This run uses the IHP SG13G2 PDK with a modified .lib file. The gates' delay, capacitance and power values were changed, so the results differ from those of the original IHP SG13G2. The other PDK files (.lef, .gds, wire RC) are unchanged.

<file path="src/rtl/pmo_pkg.sv">
// Shared touch FSM encoding, input indexing and default timing constants.
package pmo_pkg;

   typedef enum logic [1:0] {
      ST_IDLE   = 2'd0,
      ST_TOUCH  = 2'd1,
      ST_PET    = 2'd2,
      ST_EXPECT = 2'd3
   } touch_state_e;

   // Defaults assume a 100 MHz clock
   localparam int unsigned DB_CYCLES_DEF          = 1_000_000;
   localparam int unsigned PET_HOLD_CYCLES_DEF    = 200_000_000;
   localparam int unsigned EXPECT_HOLD_CYCLES_DEF = 500_000_000;

   // Bit positions of the six conditioned inputs
   localparam int unsigned N_IN      = 6;
   localparam int unsigned IDX_TOUCH = 5;
   localparam int unsigned IDX_C     = 4;
   localparam int unsigned IDX_U     = 3;
   localparam int unsigned IDX_D     = 2;
   localparam int unsigned IDX_L     = 1;
   localparam int unsigned IDX_R     = 0;

   // Counter width for a terminal count of n-1; never narrower than one bit
   function automatic int unsigned cnt_w(input int unsigned n);
      return (n > 1) ? int'($clog2(n)) : 1;
   endfunction

endpackage

</file>
<file path="src/rtl/debounce_onepulse.sv">
// Synchronise, debounce and edge-detect one asynchronous active-high input.
module debounce_onepulse
   import pmo_pkg::*;
#(
   parameter int unsigned DB_CYCLES = DB_CYCLES_DEF
) (
   input  logic clk,
   input  logic rst,
   input  logic raw,
   output logic level,
   output logic pulse
);

   localparam int unsigned   CW       = cnt_w(DB_CYCLES);
   localparam logic [CW-1:0] CNT_LAST = CW'(DB_CYCLES - 1);

   logic [1:0]    sync_q, sync_d;
   logic [1:0]    vld_q, vld_d;
   logic          arm_q, arm_d;
   logic [CW-1:0] cnt_q, cnt_d;
   logic          level_q, level_d;
   logic          prev_q, prev_d;
   logic          pulse_q, pulse_d;

   // Debounce counter, level toggle and rise detection.
   // A rise is only accepted once the input has been seen low since reset,
   // so an input held high across reset never produces a level or pulse.
   always_comb begin
      sync_d  = {sync_q[0], raw};
      vld_d   = {vld_q[0], 1'b1};
      arm_d   = arm_q | (vld_q[1] & ~sync_q[1]);
      level_d = level_q;
      cnt_d   = '0;
      prev_d  = level_q;
      pulse_d = level_q & ~prev_q;
      if ((sync_q[1] != level_q) && (arm_q || level_q)) begin
         if (cnt_q == CNT_LAST) begin
            level_d = ~level_q;
         end else begin
            cnt_d = cnt_q + CW'(1);
         end
      end
   end

   // State registers
   always_ff @(posedge clk or negedge rst) begin
      if (!rst) begin
         sync_q  <= '0;
         vld_q   <= '0;
         arm_q   <= 1'b0;
         cnt_q   <= '0;
         level_q <= 1'b0;
         prev_q  <= 1'b0;
         pulse_q <= 1'b0;
      end else begin
         sync_q  <= sync_d;
         vld_q   <= vld_d;
         arm_q   <= arm_d;
         cnt_q   <= cnt_d;
         level_q <= level_d;
         prev_q  <= prev_d;
         pulse_q <= pulse_d;
      end
   end

   assign level = level_q;
   assign pulse = pulse_q;

endmodule

</file>
<file path="src/rtl/interaction_sensor.sv">
// Touch-pad and five-way-button conditioning with touch-session classification.
module interaction_sensor
   import pmo_pkg::*;
#(
   parameter int unsigned DB_CYCLES          = DB_CYCLES_DEF,
   parameter int unsigned PET_HOLD_CYCLES    = PET_HOLD_CYCLES_DEF,
   parameter int unsigned EXPECT_HOLD_CYCLES = EXPECT_HOLD_CYCLES_DEF
) (
   input  logic clk,
   input  logic rst,
   input  logic touch_raw,
   input  logic btn_c_raw,
   input  logic btn_u_raw,
   input  logic btn_d_raw,
   input  logic btn_l_raw,
   input  logic btn_r_raw,
   output logic touched,
   output logic petting,
   output logic expecting,
   output logic awaking,
   output logic pressed,
   output logic up,
   output logic down,
   output logic left,
   output logic right
);

   localparam int unsigned   PW         = cnt_w(PET_HOLD_CYCLES);
   localparam int unsigned   EW         = cnt_w(EXPECT_HOLD_CYCLES);
   localparam int unsigned   HW         = (PW > EW) ? PW : EW;
   localparam logic [HW-1:0] PET_LAST   = HW'(PET_HOLD_CYCLES - 1);
   localparam logic [HW-1:0] EXPCT_LAST = HW'(EXPECT_HOLD_CYCLES - 1);

   logic [N_IN-1:0] raw_vec;
   logic [N_IN-1:0] lvl;
   logic [N_IN-1:0] pls;
   logic            t;

   touch_state_e    state_q, state_d;
   logic [HW-1:0]   hold_q, hold_d;
   logic [N_IN-1:0] lvl_prev_q, lvl_prev_d;
   logic            awaking_q, awaking_d;
   logic            touched_q, touched_d;
   logic            petting_q, petting_d;
   logic            expecting_q, expecting_d;

   assign raw_vec = {touch_raw, btn_c_raw, btn_u_raw, btn_d_raw, btn_l_raw, btn_r_raw};

   // One conditioning channel per raw input
   for (genvar g = 0; g < N_IN; g++) begin : g_in
      debounce_onepulse #(
         .DB_CYCLES (DB_CYCLES)
      ) u_db (
         .clk   (clk),
         .rst   (rst),
         .raw   (raw_vec[g]),
         .level (lvl[g]),
         .pulse (pls[g])
      );
   end

   assign t = lvl[IDX_TOUCH];

   // Touch session next-state and shared hold counter
   always_comb begin
      state_d = state_q;
      hold_d  = hold_q;
      case (state_q)
         ST_IDLE: begin
            if (t) begin
               state_d = ST_TOUCH;
               hold_d  = '0;
            end
         end
         ST_TOUCH: begin
            if (!t) begin
               state_d = ST_IDLE;
            end else if (hold_q == PET_LAST) begin
               state_d = ST_PET;
            end else begin
               hold_d = hold_q + HW'(1);
            end
         end
         ST_PET: begin
            if (!t) begin
               state_d = ST_EXPECT;
               hold_d  = '0;
            end
         end
         ST_EXPECT: begin
            if (t) begin
               state_d = ST_TOUCH;
               hold_d  = '0;
            end else if (hold_q == EXPCT_LAST) begin
               state_d = ST_IDLE;
            end else begin
               hold_d = hold_q + HW'(1);
            end
         end
         default: begin
            state_d = ST_IDLE;
            hold_d  = '0;
         end
      endcase
   end

   // Level decode of the next state and combined rise pulse, aligned with the per-input pulses
   always_comb begin
      lvl_prev_d  = lvl;
      awaking_d   = |(lvl & ~lvl_prev_q);
      touched_d   = (state_d == ST_TOUCH) || (state_d == ST_PET);
      petting_d   = (state_d == ST_PET);
      expecting_d = (state_d == ST_EXPECT);
   end

   // State and output registers
   always_ff @(posedge clk or negedge rst) begin
      if (!rst) begin
         state_q     <= ST_IDLE;
         hold_q      <= '0;
         lvl_prev_q  <= '0;
         awaking_q   <= 1'b0;
         touched_q   <= 1'b0;
         petting_q   <= 1'b0;
         expecting_q <= 1'b0;
      end else begin
         state_q     <= state_d;
         hold_q      <= hold_d;
         lvl_prev_q  <= lvl_prev_d;
         awaking_q   <= awaking_d;
         touched_q   <= touched_d;
         petting_q   <= petting_d;
         expecting_q <= expecting_d;
      end
   end

   // The touch channel's own pulse has no consumer; awaking covers touch rises
   logic unused_touch_pulse;
   assign unused_touch_pulse = pls[IDX_TOUCH];

   assign touched   = touched_q;
   assign petting   = petting_q;
   assign expecting = expecting_q;
   assign awaking   = awaking_q;
   assign pressed   = pls[IDX_C];
   assign up        = pls[IDX_U];
   assign down      = pls[IDX_D];
   assign left      = pls[IDX_L];
   assign right     = pls[IDX_R];

endmodule

</file>
<file path="config.mk">
export PLATFORM = ihp-sg13g2
export DESIGN_NAME = interaction_sensor
export DESIGN_NICKNAME = d
export VERILOG_FILES = /design/src/rtl/pmo_pkg.sv /design/src/rtl/debounce_onepulse.sv /design/src/rtl/interaction_sensor.sv
export SDC_FILE = /design/constraint.sdc
export NUM_CORES = 1
export LEC_CHECK = 0
export BUFFER_PORTS_ARGS = -buffer_cell sg13g2_buf_2
export CORE_UTILIZATION = 55
export DETAILED_ROUTE_END_ITERATION = 12
export LIB_FILES = /design/modified/sg13g2_stdcell_typ_1p20V_25C.lib
export PLACE_DENSITY_LB_ADDON = 0.08
export SETUP_SLACK_MARGIN = 0.2
export SLEW_MARGIN = 0
export SYNTH_ARGS = -nofsm -noshare
export SYNTH_HDL_FRONTEND = slang
export SYNTH_HIERARCHICAL = 1
export SYNTH_SLANG_ARGS = --single-unit
</file>
<file path="constraint.sdc">
create_clock -name clk -period 2 [get_ports clk]
set_clock_uncertainty 0.15 [all_clocks]
set_input_delay 0.1 -clock clk [delete_from_list [all_inputs] [get_ports clk]]
set_output_delay 0.1 -clock clk [all_outputs]
set_load 0.02 [all_outputs]
</file>
<file path="ihp-sg13g2_excerpts/config.mk">
# Excerpt of ihp-sg13g2/config.mk
# The design's config.mk overrides what is set with ?=.
export DONT_USE_CELLS += \
sg13g2_lgcp_1 \
sg13g2_sighold \
sg13g2_slgcp_1 \
sg13g2_dfrbp_2
export MIN_ROUTING_LAYER    ?= Metal2
export MAX_ROUTING_LAYER    ?= Metal5
</file>
<file path="ihp-sg13g2_excerpts/tech.lef">
# Excerpt of ihp-sg13g2/lef/sg13g2_tech.lef
LAYER Metal2
  TYPE ROUTING ;
  DIRECTION VERTICAL ;
  PITCH 0.48 ;
  WIDTH 0.20 ;
END Metal2
LAYER Metal3
  TYPE ROUTING ;
  DIRECTION HORIZONTAL ;
  PITCH 0.42 ;
  WIDTH 0.20 ;
END Metal3
LAYER Metal4
  TYPE ROUTING ;
  DIRECTION VERTICAL ;
  PITCH 0.48 ;
  WIDTH 0.20 ;
END Metal4
LAYER Metal5
  TYPE ROUTING ;
  DIRECTION HORIZONTAL ;
  PITCH 0.42 ;
  WIDTH 0.20 ;
END Metal5
# Excerpt of ihp-sg13g2/lef/sg13g2_stdcell.lef
SITE CoreSite
  CLASS CORE ;
  SIZE 0.48 BY 3.78 ;
END CoreSite
</file>
<file path="ihp-sg13g2_excerpts/setRC.tcl">
# Excerpt of ihp-sg13g2/setRC.tcl
# kohm/um and pF/um, for estimates until the routed wires are extracted.
set_layer_rc -layer Metal2 -resistance 2.53519E-03 -capacitance 1.69121E-04
set_layer_rc -layer Metal3 -resistance 1.54329E-03 -capacitance 1.82832E-04
set_layer_rc -layer Metal4 -resistance 6.31424E-04 -capacitance 1.66454E-04
set_layer_rc -layer Metal5 -resistance 6.84051E-04 -capacitance 8.57431E-05
set_wire_rc -signal -resistance 2.07259E-03 -capacitance 1.73072E-04
set_wire_rc -clock -resistance 2.48603E-03 -capacitance 1.44812E-04
</file>
<file path="ihp-sg13g2_excerpts/modified/cells.lib">
/* Modified .lib (not the original IHP SG13G2 values) */
/* An excerpt, not the whole library; the values are the modified ones that the flow read. Cells:
   for some kinds of gate, the type with the most instances after synthesis of run 1. Some cells of
   the worst setup path after layout of run 1 are included. Some of that path's arcs have their
   delay table, with only the index points near the path's slews and loads. Further tables are
   examples, with their first few index points only. Everything else is left out. */
/* /design/modified/sg13g2_stdcell_typ_1p20V_25C.lib (modified) */
library (sg13g2_stdcell_typ_1p20V_25C) {
  delay_model : table_lookup;
  capacitive_load_unit (1,pf);
  leakage_power_unit : "1pW";
  time_unit : "1ns";
  voltage_unit : "1V";
  input_threshold_pct_fall : 50;
  input_threshold_pct_rise : 50;
  nom_voltage : 1.2;
  output_threshold_pct_fall : 50;
  output_threshold_pct_rise : 50;
  slew_lower_threshold_pct_fall : 20;
  slew_lower_threshold_pct_rise : 20;
  slew_upper_threshold_pct_fall : 80;
  slew_upper_threshold_pct_rise : 80;
  power_lut_template (POWER_7x7ds1) {
    variable_1 : input_transition_time;
    variable_2 : total_output_net_capacitance;
  }
  lu_table_template (TIMING_DELAY_7x7ds1) {
    variable_1 : input_net_transition;
    variable_2 : total_output_net_capacitance;
  }
  power_lut_template (passive_POWER_7x1ds1) {
    variable_1 : input_transition_time;
  }
  cell (sg13g2_a21oi_1) {
    area : 9.072;
    cell_leakage_power : 107.608;
    pin (Y) {
      direction : "output";
      function : "!((A1*A2)+B1)";
      max_capacitance : 0.3;
      timing () {
        related_pin : "A1";
        timing_sense : negative_unate;
        timing_type : combinational;
        cell_rise (TIMING_DELAY_7x7ds1) {
          index_1 ("0.0186, 0.0966");
          index_2 ("0.001, 0.0234");
          values ( \
            "0.0487866, 0.185851", \
            "0.0755537, 0.219608" \
          );
        }
      }
    }
    pin (A1) {
      direction : "input";
      capacitance : 0.00322489;
    }
    pin (A2) {
      direction : "input";
      capacitance : 0.00326295;
    }
    pin (B1) {
      direction : "input";
      capacitance : 0.00307977;
    }
  }
  cell (sg13g2_and2_1) {
    area : 9.072;
    cell_leakage_power : 122.473;
    pin (X) {
      direction : "output";
      function : "(A*B)";
      max_capacitance : 0.3;
    }
    pin (A) {
      direction : "input";
      capacitance : 0.00190692;
    }
    pin (B) {
      direction : "input";
      capacitance : 0.00190209;
    }
  }
  cell (sg13g2_and3_1) {
    area : 12.7008;
    pin (X) {
      direction : "output";
      function : "(A*B*C)";
      max_capacitance : 0.3;
      timing () {
        related_pin : "B";
        timing_sense : positive_unate;
        timing_type : combinational;
        cell_rise (TIMING_DELAY_7x7ds1) {
          index_1 ("0.0186, 0.0966");
          index_2 ("0.001, 0.0234");
          values ( \
            "0.116944, 0.205995", \
            "0.153142, 0.243043" \
          );
        }
      }
    }
    pin (A) {
      direction : "input";
      capacitance : 0.00190179;
    }
    pin (B) {
      direction : "input";
      capacitance : 0.00188581;
    }
    pin (C) {
      direction : "input";
      capacitance : 0.00189186;
    }
  }
  cell (sg13g2_buf_1) {
    area : 7.2576;
    cell_leakage_power : 59.5712;
    pin (X) {
      direction : "output";
      function : "A";
      max_capacitance : 0.3;
    }
    pin (A) {
      direction : "input";
      capacitance : 0.00167491;
    }
  }
  cell (sg13g2_buf_2) {
    area : 9.072;
    pin (X) {
      direction : "output";
      function : "A";
      max_capacitance : 0.6;
      timing () {
        related_pin : "A";
        timing_sense : positive_unate;
        timing_type : combinational;
        cell_fall (TIMING_DELAY_7x7ds1) {
          index_1 ("0.174, 0.3294");
          index_2 ("0.001, 0.0468");
          values ( \
            "0.122394, 0.187766", \
            "0.156382, 0.22656" \
          );
        }
      }
    }
    pin (A) {
      direction : "input";
      capacitance : 0.00193825;
    }
  }
  cell (sg13g2_dfrbpq_1) {
    area : 48.9888;
    cell_leakage_power : 362.466;
    pin (Q) {
      direction : "output";
      function : "IQ";
      max_capacitance : 0.3;
    }
    pin (CLK) {
      direction : "input";
      capacitance : 0.00216035;
      internal_power () {
        rise_power (passive_POWER_7x1ds1) {
          index_1 ("0.0186, 0.0966, 0.174");
          values ( \
            "0.00950025, 0.00916803, 0.00919073" \
          );
        }
      }
    }
    pin (D) {
      direction : "input";
      capacitance : 0.0011073;
    }
    pin (RESET_B) {
      direction : "input";
      capacitance : 0.00396759;
    }
    ff (IQ,IQN) {
      clear : "RESET_B'";
      clocked_on : "CLK";
      next_state : "D";
    }
  }
  cell (sg13g2_dfrbpq_2) {
    area : 50.8032;
    pin (Q) {
      direction : "output";
      function : "IQ";
      max_capacitance : 0.6;
      timing () {
        related_pin : "CLK";
        timing_sense : non_unate;
        timing_type : rising_edge;
        cell_rise (TIMING_DELAY_7x7ds1) {
          index_1 ("0.0186, 0.0966");
          index_2 ("0.001, 0.0468");
          values ( \
            "0.256243, 0.366045", \
            "0.313693, 0.423481" \
          );
        }
      }
    }
    pin (CLK) {
      direction : "input";
      capacitance : 0.00216767;
    }
    pin (D) {
      direction : "input";
      capacitance : 0.00111016;
    }
    pin (RESET_B) {
      direction : "input";
      capacitance : 0.00400196;
    }
    ff (IQ,IQN) {
      clear : "RESET_B'";
      clocked_on : "CLK";
      next_state : "D";
    }
  }
  cell (sg13g2_inv_1) {
    area : 5.4432;
    cell_leakage_power : 49.1425;
    pin (Y) {
      direction : "output";
      function : "!(A)";
      max_capacitance : 0.3;
      timing () {
        related_pin : "A";
        timing_sense : negative_unate;
        timing_type : combinational;
        cell_rise (TIMING_DELAY_7x7ds1) {
          index_1 ("0.0186, 0.0966");
          index_2 ("0.001, 0.0234");
          values ( \
            "0.0203591, 0.0840479", \
            "0.0394351, 0.126105" \
          );
        }
      }
    }
    pin (A) {
      direction : "input";
      capacitance : 0.00243733;
    }
  }
  cell (sg13g2_mux2_1) {
    area : 18.144;
    cell_leakage_power : 169.974;
    pin (X) {
      direction : "output";
      function : "(!S*A0)+(S*A1)";
      max_capacitance : 0.3;
      timing () {
        related_pin : "A0";
        timing_sense : positive_unate;
        timing_type : combinational;
        cell_rise (TIMING_DELAY_7x7ds1) {
          index_1 ("0.0186, 0.0966");
          index_2 ("0.001, 0.0234, 0.039");
          values ( \
            "0.135307, 0.256255, 0.332279", \
            "0.196129, 0.317647, 0.393837" \
          );
        }
      }
    }
    pin (A0) {
      direction : "input";
      capacitance : 0.00247469;
    }
    pin (A1) {
      direction : "input";
      capacitance : 0.0025673;
    }
    pin (S) {
      direction : "input";
      capacitance : 0.00449478;
    }
  }
  cell (sg13g2_nand3_1) {
    area : 9.072;
    cell_leakage_power : 54.9264;
    pin (Y) {
      direction : "output";
      function : "!(A*B*C)";
      max_capacitance : 0.3;
    }
    pin (A) {
      direction : "input";
      capacitance : 0.00215983;
    }
    pin (B) {
      direction : "input";
      capacitance : 0.00225712;
    }
    pin (C) {
      direction : "input";
      capacitance : 0.00223438;
    }
  }
  cell (sg13g2_nand4_1) {
    area : 10.8864;
    pin (Y) {
      direction : "output";
      function : "!(A*B*C*D)";
      max_capacitance : 0.3;
      timing () {
        related_pin : "C";
        timing_sense : negative_unate;
        timing_type : combinational;
        cell_fall (TIMING_DELAY_7x7ds1) {
          index_1 ("0.0186, 0.0966");
          index_2 ("0.001, 0.0234");
          values ( \
            "0.135414, 0.439665", \
            "0.179276, 0.490944" \
          );
        }
      }
    }
    pin (A) {
      direction : "input";
      capacitance : 0.00215327;
    }
    pin (B) {
      direction : "input";
      capacitance : 0.00225775;
    }
    pin (C) {
      direction : "input";
      capacitance : 0.0022718;
    }
    pin (D) {
      direction : "input";
      capacitance : 0.00224951;
    }
  }
  cell (sg13g2_nor2_1) {
    area : 7.2576;
    cell_leakage_power : 45.6079;
    pin (Y) {
      direction : "output";
      function : "!(A+B)";
      max_capacitance : 0.3;
    }
    pin (A) {
      direction : "input";
      capacitance : 0.00261498;
    }
    pin (B) {
      direction : "input";
      capacitance : 0.00251039;
    }
  }
  cell (sg13g2_nor4_1) {
    area : 10.8864;
    pin (Y) {
      direction : "output";
      function : "!(A+B+C+D)";
      max_capacitance : 0.3;
      timing () {
        related_pin : "B";
        timing_sense : negative_unate;
        timing_type : combinational;
        cell_rise (TIMING_DELAY_7x7ds1) {
          index_1 ("0.0186, 0.0966");
          index_2 ("0.001, 0.0234");
          values ( \
            "0.108754, 0.37026", \
            "0.133314, 0.396025" \
          );
        }
      }
    }
    pin (A) {
      direction : "input";
      capacitance : 0.0025686;
    }
    pin (B) {
      direction : "input";
      capacitance : 0.00258258;
    }
    pin (C) {
      direction : "input";
      capacitance : 0.0025562;
    }
    pin (D) {
      direction : "input";
      capacitance : 0.00243603;
    }
  }
  cell (sg13g2_o21ai_1) {
    area : 9.072;
    cell_leakage_power : 140.57;
    pin (Y) {
      direction : "output";
      function : "!((A1+A2)*B1)";
      max_capacitance : 0.3;
      timing () {
        related_pin : "A1";
        timing_sense : negative_unate;
        timing_type : combinational;
        cell_rise (TIMING_DELAY_7x7ds1) {
          index_1 ("0.0186, 0.0966");
          index_2 ("0.001, 0.0234");
          values ( \
            "0.117641, 0.393584", \
            "0.167813, 0.450616" \
          );
        }
      }
      internal_power () {
        related_pin : "B1";
        rise_power (POWER_7x7ds1) {
          index_1 ("0.0186, 0.0966");
          index_2 ("0.001, 0.0234");
          values ( \
            "0.00234755, 0.00305944", \
            "0.00213496, 0.00273227" \
          );
        }
      }
    }
    pin (A1) {
      direction : "input";
      capacitance : 0.00320297;
    }
    pin (A2) {
      direction : "input";
      capacitance : 0.00317357;
    }
    pin (B1) {
      direction : "input";
      capacitance : 0.00304915;
    }
  }
  cell (sg13g2_or3_1) {
    area : 12.7008;
    cell_leakage_power : 110.95;
    pin (X) {
      direction : "output";
      function : "(A+B+C)";
      max_capacitance : 0.3;
      timing () {
        related_pin : "A";
        timing_sense : positive_unate;
        timing_type : combinational;
        cell_rise (TIMING_DELAY_7x7ds1) {
          index_1 ("0.0186, 0.0966, 0.174");
          index_2 ("0.001, 0.0234, 0.039");
          values ( \
            "0.0735943, 0.150705, 0.200534", \
            "0.120204, 0.197764, 0.247548", \
            "0.151892, 0.230697, 0.280438" \
          );
        }
      }
    }
    pin (A) {
      direction : "input";
      capacitance : 0.00274988;
    }
    pin (B) {
      direction : "input";
      capacitance : 0.00267929;
    }
    pin (C) {
      direction : "input";
      capacitance : 0.00254726;
    }
  }
  cell (sg13g2_tiehi) {
    area : 7.2576;
    cell_leakage_power : 30.1944;
    pin (L_HI) {
      direction : "output";
      function : "1";
    }
  }
  cell (sg13g2_xor2_1) {
    area : 14.5152;
    cell_leakage_power : 155.246;
    pin (X) {
      direction : "output";
      function : "(A^B)";
      max_capacitance : 0.3;
      timing () {
        related_pin : "A";
        timing_sense : non_unate;
        timing_type : combinational;
        cell_rise (TIMING_DELAY_7x7ds1) {
          index_1 ("0.0186, 0.0966");
          index_2 ("0.001, 0.0234, 0.039");
          values ( \
            "0.0687097, 0.22308, 0.328809", \
            "0.102187, 0.261807, 0.36788" \
          );
        }
      }
      internal_power () {
        related_pin : "B";
        rise_power (POWER_7x7ds1) {
          index_1 ("0.0186, 0.0966");
          index_2 ("0.001, 0.0234, 0.039");
          values ( \
            "0.0102417, 0.00963827, 0.00932627", \
            "0.00923735, 0.00915733, 0.00895576" \
          );
        }
      }
    }
    pin (A) {
      direction : "input";
      capacitance : 0.0064347;
    }
    pin (B) {
      direction : "input";
      capacitance : 0.00575188;
    }
  }
}
</file>
# results with the modified .lib
The excerpt's cells in the synthesized netlist of run 1
{"cell": "dfrbpq_1", "count": 208, "area_um2": 10189.7}
{"cell": "nor2_1", "count": 82, "area_um2": 595.1}
{"cell": "o21ai_1", "count": 80, "area_um2": 725.8}
{"cell": "nand3_1", "count": 57, "area_um2": 517.1}
{"cell": "and2_1", "count": 46, "area_um2": 417.3}
{"cell": "nand4_1", "count": 44, "area_um2": 479.0}
{"cell": "a21oi_1", "count": 43, "area_um2": 390.1}
{"cell": "xor2_1", "count": 42, "area_um2": 609.6}
{"cell": "inv_1", "count": 41, "area_um2": 223.2}
{"cell": "buf_1", "count": 34, "area_um2": 246.8}
{"cell": "or3_1", "count": 21, "area_um2": 266.7}
{"cell": "and3_1", "count": 17, "area_um2": 215.9}
{"cell": "nor4_1", "count": 6, "area_um2": 65.3}
{"cell": "tiehi", "count": 6, "area_um2": 43.5}
{"cell": "buf_2", "count": 3, "area_um2": 27.2}
{"cell": "mux2_1", "count": 1, "area_um2": 18.1}
{"cell": "types not in the excerpt (20)", "count": 307, "area_um2": 3927.5}
{"cell": "total", "count": 1038, "area_um2": 18957.9}

Worst setup path after layout of run 1, arc by arc
Extracted parasitics: loads include the wires, and delays are computed at the effective capacitance, not at the whole load.
{"block": "layout_launch", "path_kind": "register to register", "launch_clock_arrival_ns": 0.2763}
{"cell": "dfrbpq_2", "pins": "CLK->Q", "edge_in_out": "rise->rise", "wire_delay_in_ns": 0.0000, "in_slew_ns": 0.0248, "load_cap_pF": 0.0130, "arc_delay_ns": 0.2895, "t_out_ns": 0.5658}
{"cell": "and3_1", "pins": "B->X", "edge_in_out": "rise->rise", "wire_delay_in_ns": 0.0002, "in_slew_ns": 0.0610, "load_cap_pF": 0.0160, "arc_delay_ns": 0.1963, "t_out_ns": 0.7623}
{"cell": "nand4_1", "pins": "C->Y", "edge_in_out": "rise->fall", "wire_delay_in_ns": 0.0004, "in_slew_ns": 0.0949, "load_cap_pF": 0.0071, "arc_delay_ns": 0.2634, "t_out_ns": 1.0260}
{"cell": "buf_2", "pins": "A->X", "edge_in_out": "fall->fall", "wire_delay_in_ns": 0.0001, "in_slew_ns": 0.2247, "load_cap_pF": 0.0179, "arc_delay_ns": 0.1581, "t_out_ns": 1.1842}
{"cell": "nor4_2", "pins": "C->Y", "edge_in_out": "fall->rise", "wire_delay_in_ns": 0.0002, "in_slew_ns": 0.0461, "load_cap_pF": 0.0118, "arc_delay_ns": 0.1613, "t_out_ns": 1.3457}
{"cell": "nand4_1", "pins": "A->Y", "edge_in_out": "rise->fall", "wire_delay_in_ns": 0.0002, "in_slew_ns": 0.1764, "load_cap_pF": 0.0035, "arc_delay_ns": 0.2133, "t_out_ns": 1.5592}
{"cell": "buf_1", "pins": "A->X", "edge_in_out": "fall->fall", "wire_delay_in_ns": 0.0000, "in_slew_ns": 0.1696, "load_cap_pF": 0.0079, "arc_delay_ns": 0.1233, "t_out_ns": 1.6825}
{"cell": "nor4_1", "pins": "B->Y", "edge_in_out": "fall->rise", "wire_delay_in_ns": 0.0001, "in_slew_ns": 0.0382, "load_cap_pF": 0.0044, "arc_delay_ns": 0.1544, "t_out_ns": 1.8370}
{"cell": "nand2b_1", "pins": "A_N->Y", "edge_in_out": "rise->rise", "wire_delay_in_ns": 0.0000, "in_slew_ns": 0.1338, "load_cap_pF": 0.0016, "arc_delay_ns": 0.1664, "t_out_ns": 2.0035}
{"block": "layout_capture", "t_arrival_ns": 2.0036, "required_time_ns": 1.9384, "path_slack_ns": -0.0652}

# results with the modified .lib
==> results.toml, run 1 <==
[run_status]
run_status = "complete, but fails checks"
violated_checks = "negative setup slack"

[grt]
vias_in_the_first_global_route = 8075
largest_net_degree_at_the_start_of_global_routing = 9
grt_use_total_pct = 7.80
number_of_antenna_violations_at_the_first_check_in_global_routing = 0
grt_first_pass_wirelength_um = 47400
grt_overflow_total = 0

[sta]
max_slew_margin_pct = 85.7
setup_slack_ns = -0.0652
fmax_mhz = 484
timing.final.max_slew_violations = 0
grt_setup_unrepaired = "yes"
fin_crit_ns = 2.07
drv_fanout = 0
final-setup-viol-count = 2
period_share_pct = 103
finalHoldViolCount = 0
timing.hold.ws_ns = 0.143
final.setup.tns_ns = -0.0953
worst_pin_slew_ns = 0.359

[placed_design]
dpl_cell_area_mm2 = 0.0191
buffer_ports.inserted = 16
placed_cells = 1125
dp_hpwl_um = 20000
gp_routability_congestion = 0.464
place_ws_ns = -0.0537

[setup_path]
cp_depth = 8
timing_worst_setup_path_type = "reg -> reg"
crit_start = "hold_q[9]$_DFFE_PN0P_"
regToRegSetupSlack_ns = -0.07
critPathBufInv = 2
reg2reg_depth = 8
critical_path.top_delay_family = "simple AND/OR/NAND/NOR gates"
worst_r2r_startpoint = "hold_q[9]$_DFFE_PN0P_"
path_cells = "and3_1 > nand4_1 > buf_2 > nor4_2 > nand4_1 > buf_1 > nor4_1 > nand2b_1"
worstReg2RegEnd = "hold_q[27]$_DFFE_PN0P_"
delay_of_the_slowest_cell_on_the_worst_path_ns = 0.29
crit_path_end_kind = "flip-flop"
critPathLaunchType = "flip-flop"
worst_path_most_repeated_cell = "nand4_1"
data_arrival_critical_path_ns = 2.00
critical_path.max_fanout = 4
critPathRequiredTime_ns = 1.94
worst_path_max_delay_cell = "dfrbpq_2"

[routing]
routed-via-count = 7891
number_of_remaining_drc_errors = 0
vias_per_cell = 6.46
metal3RoutedLength_um = 12600
routed_wl_um = 28200
topRoutingLayerUsed = "Metal4"
metal2_length_um = 15100
dr_wl_metal4_um = 517
wire_per_inst_um = 23.1
drt_pass1_iterations = 5
drt-initial-drc-count = 391
detail-route-antenna-nets = 0

[die]
design.core.area_mm2 = 0.0335
floorplan.io_pins = 17
floorplan.initialDensity_pct = 56.2
horiz_die_dim_um = 220
rows = 48
die_height_um = 220
die_ar_mm2 = 0.0485
tap_cells = 0

[clock_network]
cts.htree.levels = 2
number_of_sinks_handled_by_clock_tree_synthesis = 206
cts_buffer_depth = 3
clk_transition_reported_paths_ns = 0.03
cts_tree = "built"
clockRootBuffer = "buf_8"
cts_buffers = 31
worstSkewPairLatency_ns = 0.28

[pwr]
ir_worst_vdd_mv = 7.29
power_leakage_nw = 513
powerDensity_mw_per_mm2 = 380

[synth]
synth_area_mm2 = 0.0189
syn-mean-instance-area_um2 = 18.2
postSynthCellCount = 1035
yosysWarnings = 9
net_count_after_synthesis = 1043

[cells_and_area]
final_cell_count_no_fill = 1222
finalNetCount = 1229
flow.area_growth_from_synthesis_pct = 13.0
final_instance_area_mm2 = 0.0213
post_route_cells_drive_above_1_share_pct = 13.6
final.fill_count = 1649
antenna_cells_inserted = 0

[min_path]
hold_end = "g_in[4].u_db/vld_q[1]$_DFF_PN0_"
worst_hold_path_startpoint = "g_in[4].u_db/vld_q[0]$_DFF_PN0_"
hold_path_cell_cnt = 0
hold_class = "reg -> reg"

[run]
maxCapViolCount = 0
==> through the flow <==
stage          power (mW)  util [%]
6_report             8.08      63.5
2_1_floorplan        4.93         -
5_1_grt              8.29      63.5
3_3_place_gp         5.01      57.0
3_5_place_dp         5.01      57.0
4_1_cts              8.13      62.6
==> flip-flops by register name, indices dropped and copies added, names as in the netlist, 2 cells and up <==
name and count:
g_in.u_db/vld_q 12, lvl_prev_q 6, g_in.u_db/prev_q 5, g_in.u_db/pulse 5, g_in.u_db/cnt_q 120, g_in.u_db/sync_q 12
hold_q 29, state_q 2, g_in.u_db/arm_q 6, g_in.u_db/level 6
==> layer usage <==
layer,track usage (%),vias to the layer above
Metal3,12.6,120
Metal4,0.0725,0
Metal1,-,4199
Metal5,0,-
Metal2,19.2,3572
==> cell type report <==
class                           instances  area, um^2  share of cell area (%)
Clock buffer                           33        1390                    6.52
Clock inverter                          1        7.26                  0.0341
Inverter                               41         229                    1.07
Multi-Input combinational cell        714        7620                    35.8
Sequential cell                       206       10100                    47.6
Tie cell                                6        43.5                   0.204
Timing Repair Buffer                  221        1870                    8.79
==> how the worst max path moves through the flow <==
stage / to / slack (ns)
floorplan: hold_q[28]$_DFFE_PN0P_ / -0.05
global placement: hold_q[27]$_DFFE_PN0P_ / -0.004
detailed placement: hold_q[27]$_DFFE_PN0P_ / -0.05
CTS: hold_q[27]$_DFFE_PN0P_ / 0.05
global route: hold_q[12]$_DFFE_PN0P_ / -0.16
finish: hold_q[27]$_DFFE_PN0P_ / -0.07
==> cells in the final DEF, fill, tap and decap left out, drive strengths merged <==
cell and count:
nor2 81, o21ai 80, or3 39, nand2 47, or2 18, nor4 13, and2 46, nand3b 11
nor2b 10, a22oi 19, tiehi 6, dfrbpq 206, dlygate4sd3 7, and4 31, nand4 44, inv 42
nand2b 24, a221oi 31, a21o 16, xnor2 24, buf 247, nand3 57, a21oi 43, xor2 42
or4 2, nor3 18, and3 17, mux2 1
==> report_power, final <==
part	switching [mW]	total [mW]	internal [mW]
Sequential	0.0235	4.85	4.83
Combinational	0.0835	0.137	0.0529
Clock	0.953	3.10	2.14
Total	1.06	8.08	7.02
==> what timing repair did <==
item / CTS / global route
setup buffers: 32 / 24
resized for setup: 33 / 42
hold buffers: 7 / 0
endpoints found under the setup margin: 36 / 69
endpoints found under the hold margin: 9 / 0
pin swaps: 16 / 37
(Power assumes the default switching activity.)
==> run 2, diff against run 1 <==
--- a/config.mk
+++ b/config.mk
@@ -9,6 +9,7 @@
 export CORE_UTILIZATION = 55
 export DETAILED_ROUTE_END_ITERATION = 12
 export LIB_FILES = /design/modified/sg13g2_stdcell_typ_1p20V_25C.lib
+export MAX_ROUTING_LAYER = Metal4
 export PLACE_DENSITY_LB_ADDON = 0.08
 export SETUP_SLACK_MARGIN = 0.2
 export SLEW_MARGIN = 0
# results with the modified .lib
==> run 2 against run 1 <==
  * Worst hold slack about the same
  * Register-to-register slack improved by 0.02 ns
  * Final cell count unchanged
  * Non-clock buffer count unchanged
  * Critical path type unchanged
  * Count of clock-buffer cells in the layout unchanged
  * Worst setup slack improved by 0.022 ns
  * Global-route usage increased by 3.0 points
  * The run still ends with negative setup slack unresolved
==> results.toml, run 2 (same netlist as run 1, synthesis figures left out) <==
[run_status]
run_status = "complete, but fails checks"
violated_checks = "negative setup slack"

[cells_and_area]
sequential_cell_area_mm2 = 0.0101
final_cell_mix = "179 x dfrbpq_1, 160 x buf_1, 81 x nor2_1"
largest_register_ffs = 120
reg.largest.list = "g_in.u_db/cnt_q: 120 flops, hold_q: 29 flops"
antenna_cells_inserted = 0
final.fill_count = 1649
flow.area_growth_from_synthesis_pct = 13.0
post_route_cells_drive_above_1_share_pct = 13.6
finalNetCount = 1229
final_util_pct = 63.5
max_flop_register = "g_in.u_db/cnt_q"
layout.cells.most_common = "dfrbpq_1"
multiInputGateArea_mm2 = 0.00762

[sta]
worst_pin_slew_ns = 0.352
drv_fanout = 0
final-setup-viol-count = 2
final.setup.tns_ns = -0.0522
timing.final.max_slew_violations = 0
timing.hold.ws_ns = 0.142
period_share_pct = 102
fin_crit_ns = 2.04
finalHoldViolCount = 0
grt_setup_unrepaired = "yes"
max_slew_margin_pct = 86.0
fmax_mhz = 489
setup_slack_ns = -0.0432

[setup_path]
delay_of_the_slowest_cell_on_the_worst_path_ns = 0.29
critical_path.top_delay_family = "simple AND/OR/NAND/NOR gates"
path_cells = "and3_1 > nand4_1 > buf_2 > nor4_2 > nand4_1 > buf_1 > nor4_1 > nand2b_1"
critical_path.max_fanout = 4
cp_depth = 8
worst_path_most_repeated_cell = "nand4_1"
timing_worst_setup_path_type = "reg -> reg"
critPathRequiredTime_ns = 1.94
critPathBufInv = 2
data_arrival_critical_path_ns = 1.98
reg2reg_depth = 8
crit_path_end_kind = "flip-flop"
worst_path_max_delay_cell = "dfrbpq_2"
critPathLaunchType = "flip-flop"

[routing]
detail-route-antenna-nets = 0
drt_pass1_iterations = 5
number_of_remaining_drc_errors = 0
routed_wl_um = 28300
vias_per_cell = 6.45
routed-via-count = 7876
drt-initial-drc-count = 390
wire_per_inst_um = 23.2

[die]
die_ar_mm2 = 0.0485
die_height_um = 220
floorplan.initialDensity_pct = 56.2
tap_cells = 0
design.core.area_mm2 = 0.0335
horiz_die_dim_um = 220
floorplan.io_pins = 17
rows = 48

[grt]
number_of_antenna_violations_at_the_first_check_in_global_routing = 0
grt_use_total_pct = 10.8
grt_first_pass_wirelength_um = 47600
vias_in_the_first_global_route = 8117
largest_net_degree_at_the_start_of_global_routing = 9
grt_overflow_total = 0

[pwr]
powerDensity_mw_per_mm2 = 379
report.power.total_mw = 8.08
ir_worst_vdd_mv = 7.28
power_leakage_nw = 513

[clock_network]
number_of_sinks_handled_by_clock_tree_synthesis = 206
cts_buffer_depth = 3
cts_tree = "built"
cts_buffers = 31
clk_transition_reported_paths_ns = 0.03
worstSkewPairLatency_ns = 0.28
cts.htree.levels = 2
clockRootBuffer = "buf_8"

[min_path]
hold_class = "reg -> reg"
hold_path_cell_cnt = 0

[placed_design]
gp_routability_congestion = 0.573
buffer_ports.inserted = 16
dp_hpwl_um = 20000

[run]
maxCapViolCount = 0
==> run 2: cell counts in the layout (fill, tap and decap cells not counted) <==
Identical to the previous run, type by type.
==> run 2: what timing repair did <==
action / CTS / global route
endpoints found under the hold margin: 9 / 0
setup buffers: 32 / 24
hold buffers: 7 / 0
endpoints found under the setup margin: 36 / 74
resized for setup: 33 / 42
pin swaps: 16 / 37
==> run 2: layer usage <==
metal   GRT usage, %  vias up  wire length, um
Metal5             -        -                0
Metal4        0.0725        0              552
Metal3          12.6      133            12600
Metal2          19.2     3543            15100
Metal1             -     4200                -
==> run 2: cell type report <==
type	instances	area share [%]
inverters	41	1.07
multi-input cells	714	35.8
clock inverters	1	0.0341
tie cells	6	0.204
repair buffers	221	8.79
flip-flops and latches	206	47.6
clock buffers	33	6.52
==> run 2: report_power, final <==
| group | total (mW) | switching, mW | internal, mW |
|---|---|---|---|
| combinational | 0.136 | 0.0833 | 0.0529 |
| sequential | 4.85 | 0.0237 | 4.83 |
| clock | 3.09 | 0.950 | 2.14 |
| total | 8.08 | 1.06 | 7.02 |
==> run 2: worst paths after layout <==
path                                                 startpoint                                to  slack [ns]
worst max register to register            hold_q[9]$_DFFE_PN0P_            hold_q[27]$_DFFE_PN0P_       -0.04
min in group asynchronous                                   rst   g_in[2].u_db/cnt_q[2]$_DFF_PN0_        0.34
worst max-delay path                      hold_q[9]$_DFFE_PN0P_            hold_q[27]$_DFFE_PN0P_       -0.04
worst min-delay path            g_in[4].u_db/vld_q[0]$_DFF_PN0_   g_in[4].u_db/vld_q[1]$_DFF_PN0_        0.14
worst min register to register  g_in[4].u_db/vld_q[0]$_DFF_PN0_   g_in[4].u_db/vld_q[1]$_DFF_PN0_        0.14
max in group asynchronous                                   rst  g_in[0].u_db/cnt_q[10]$_DFF_PN0_        0.65
==> run 2: stage by stage <==
stage	cell area [um^2]	setup WS [ns]	cells
floorplan	18900	-0.0475	1035
global placement	19100	-0.00439	1125
detailed placement	19100	-0.0537	1125
CTS	21000	0.0470	1198
global route	21300	-0.158	1222
finish	21300	-0.0432	1222
==> run 2: worst register-to-register path, stage delays in order (launching register included) <==
cell and delay [ns]:
dfrbpq_2 0.29, and3_1 0.19, nand4_1 0.26, buf_2 0.16, nor4_2 0.15, nand4_1 0.22, buf_1 0.12, nor4_1 0.15
nand2b_1 0.16
==> run 3, diff against run 2 <==
--- a/config.mk
+++ b/config.mk
@@ -6,7 +6,9 @@
 export NUM_CORES = 1
 export LEC_CHECK = 0
 export BUFFER_PORTS_ARGS = -buffer_cell sg13g2_buf_2
-export CORE_UTILIZATION = 55
+export CELL_PAD_IN_SITES_DETAIL_PLACEMENT = 2
+export CELL_PAD_IN_SITES_GLOBAL_PLACEMENT = 2
+export CORE_UTILIZATION = 39
 export DETAILED_ROUTE_END_ITERATION = 12
 export LIB_FILES = /design/modified/sg13g2_stdcell_typ_1p20V_25C.lib
 export MAX_ROUTING_LAYER = Metal4
@@ -15,5 +17,4 @@
 export SLEW_MARGIN = 0
 export SYNTH_ARGS = -nofsm -noshare
 export SYNTH_HDL_FRONTEND = slang
-export SYNTH_HIERARCHICAL = 1
 export SYNTH_SLANG_ARGS = --single-unit
# results with the modified .lib
==> run 3 against run 2 <==
  * Worst hold slack worse by 0.052 ns
  * Clock power is 7.1% higher
  * First-iteration DRC count is 18% lower
  * Fmax is 5.2% lower
  * Global-route usage is 0.45 points lower
  * Non-clock buffer count is 99 higher
  * Sequential power is 7.4% lower
  * The flow finishes with violations (max-fanout violations, negative setup slack)
  * Highest routed layer unchanged
  * Utilization is 17 points lower
  * Synthesized cell count is 2.7% lower
  * Combinational power is 28% higher
  * Count of clock-buffer cells in the layout is 16 higher
==> results.toml, run 3 <==
[run_status]
run_status = "complete, but fails checks"
violated_checks = "max-fanout violations, negative setup slack"

[clock_network]
clk_transition_reported_paths_ns = 0.03
number_of_sinks_handled_by_clock_tree_synthesis = 191
cts_buffer_depth = 3
cts_tree = "built"
cts_buffers = 49
worstSkewPairLatency_ns = 0.34
cts.htree.levels = 5
clockRootBuffer = "buf_8"

[die]
floorplan.initialDensity_pct = 39.5
horiz_die_dim_um = 249
rows = 56
die_ar_mm2 = 0.0619
design.core.area_mm2 = 0.0451
tap_cells = 0
die_height_um = 249
floorplan.io_pins = 17

[grt]
largest_net_degree_at_the_start_of_global_routing = 17
number_of_antenna_violations_at_the_first_check_in_global_routing = 0
grt_overflow_total = 0
vias_in_the_first_global_route = 8192
grt_first_pass_wirelength_um = 55200
grt_use_total_pct = 10.3

[synth]
synth_top_cells_by_count = "191 x dfrbpq_1, 159 x nor2_1, 64 x buf_1, 63 x o21ai_1, 58 x xnor2_1"
synth_ff_type = "dfrbpq_1"
netlist.area_leader.share_pct = 52.5
synth_area_mm2 = 0.0178
syn-mean-instance-area_um2 = 17.7
synth_sequential_area_ratio_pct = 52.5
postSynthCellCount = 1007
dominant_cell_by_count_in_the_synthesized_netlist = "dfrbpq_1"
yosys_register_bits = 191
net_count_after_synthesis = 1015
synthDominantAreaCellType = "dfrbpq_1"
yosys.cell_types.count = 37
synth_area_leaders = "dfrbpq_1 52%, nor2_1 6.5%, xnor2_1 4.7%"
yosysWarnings = 1

[setup_path]
regToRegSetupSlack_ns = -0.16
worst_r2r_startpoint = "hold_q[12]$_DFFE_PN0P_"
worstReg2RegEnd = "hold_q[8]$_DFFE_PN0P_"
critPathLaunchType = "flip-flop"
crit_path_end_kind = "flip-flop"
data_arrival_critical_path_ns = 2.07
reg2reg_depth = 10
critPathRequiredTime_ns = 1.92
crit_start = "hold_q[12]$_DFFE_PN0P_"
timing_worst_setup_path_type = "reg -> reg"
critical_path.max_fanout = 3
worst_setup_path_endpoint = "hold_q[8]$_DFFE_PN0P_"

[placed_design]
gp_routability_congestion = 0.547
dp_hpwl_um = 24100
buffer_ports.inserted = 16
dpl_cell_area_mm2 = 0.0176

[cells_and_area]
sequential_cell_area_mm2 = 0.00944
layout.cells.most_common = "buf_1"
max_flop_register = "g_in.u_db.cnt_q"
finalNetCount = 1269
multiInputGateArea_mm2 = 0.00683
final_cell_mix = "226 x buf_1, 147 x dfrbpq_1, 137 x nor2_1"
largest_register_ffs = 120
final_util_pct = 46.2
flow.area_growth_from_synthesis_pct = 16.9
post_route_cells_drive_above_1_share_pct = 20.2
antenna_cells_inserted = 0
reg.largest.list = "g_in.u_db.cnt_q: 120 flops, hold_q: 29 flops, g_in.u_db.sync_q: 12 flops"
final.fill_count = 2873
final_instance_area_mm2 = 0.0208

[routing]
detail-route-antenna-nets = 0
topRoutingLayerUsed = "Metal4"
vias_per_cell = 5.99
dr_wl_metal4_um = 594
drt_pass1_iterations = 4
metal3RoutedLength_um = 13900
wire_per_inst_um = 28.4
metal2_length_um = 21200
drt-initial-drc-count = 319
routed-via-count = 7547
number_of_remaining_drc_errors = 0
routed_wl_um = 35700

[pwr]
power_leakage_nw = 876
report.power.total_mw = 7.97
ir_worst_vdd_mv = 14.5
powerDensity_mw_per_mm2 = 382

[sta]
finalHoldViolCount = 0
worst_pin_slew_ns = 0.315
fin_crit_ns = 2.16
fmax_mhz = 464
drv_fanout = 1
max_slew_margin_pct = 87.4
setup_slack_ns = -0.156
final.setup.tns_ns = -2.43
final-setup-viol-count = 29
grt_setup_unrepaired = "yes"
period_share_pct = 108
timing.final.max_slew_violations = 0

[run]
maxCapViolCount = 0

[min_path]
hold_class = "in -> async"
==> run 3: area by class of cell <==
class | count | area share (%)
clock inverter | 1 | 0.0261
sequential | 191 | 45.3
multi-input combinational | 656 | 32.8
tie | 1 | 0.0348
clock buffer | 49 | 7.22
timing repair buffer | 320 | 13.6
inverter | 42 | 1.11
==> run 3: kinds of logic after synthesis <==
kind of cell | Yosys count | share of synthesized area (%)
other cells | 1 | 0.0407
flops | 191 | 52.5
buf+inv | 159 | 10.2
simple gates | 438 | 22.5
compound gates | 104 | 5.53
xor+xnor | 114 | 9.28
==> run 3: layer usage <==
| layer | vias up | global-route usage, % |
|---|---|---|
| Metal1 | 3956 | - |
| Metal2 | 3514 | 20.2 |
| Metal3 | 77 | 10.7 |
| Metal4 | 0 | 0.0211 |
| Metal5 | - | - |
==> run 3: worst min-delay path by stage <==
stage | start | endpoint
global placement | btn_d_raw | g_in[2].u_db.sync_q[0]$_DFF_PN0_
CTS | btn_r_raw | g_in[0].u_db.sync_q[0]$_DFF_PN0_
finish | rst | hold_q[15]$_DFFE_PN0P_
detailed placement | btn_r_raw | g_in[0].u_db.sync_q[0]$_DFF_PN0_
global route | btn_u_raw | g_in[3].u_db.sync_q[0]$_DFF_PN0_
floorplan | btn_r_raw | g_in[0].u_db.sync_q[0]$_DFF_PN0_
==> run 3: worst max-delay path, stage by stage (launching register included) <==
cell and delay (ns):
dfrbpq_1 0.29, buf_1 0.10, or2_2 0.16, nor4_2 0.17
nand4_1 0.27, buf_2 0.14, nor2_2 0.06, nand3b_1 0.15
buf_2 0.14, buf_8 0.09, o21ai_1 0.15
==> run 3: metrics by stage <==
stage                     hold slack (ns)  setup WS, ns  cells
after global placement             0.0619        -0.125   1075
final                              0.0902        -0.156   1260
after floorplan                 -0.000688         0.145   1007
after CTS                          0.0550       -0.0535   1185
after global routing               0.0364        -0.257   1260
after detailed placement           0.0614        -0.214   1075
==> run 3: report_power, final <==
group | switching, mW | total (mW) | internal, mW
sequential | 0.0141 | 4.49 | 4.47
combinational | 0.110 | 0.174 | 0.0641
clock | 1.01 | 3.31 | 2.30
==> run 3: what timing repair did <==
action / CTS / global route
hold buffers: 6 / 0
setup buffers: 54 / 75
endpoints found under the hold margin: 6 / 0
pin swaps: 75 / 77
setup endpoints to repair: 67 / 96
gates resized for setup: 90 / 81
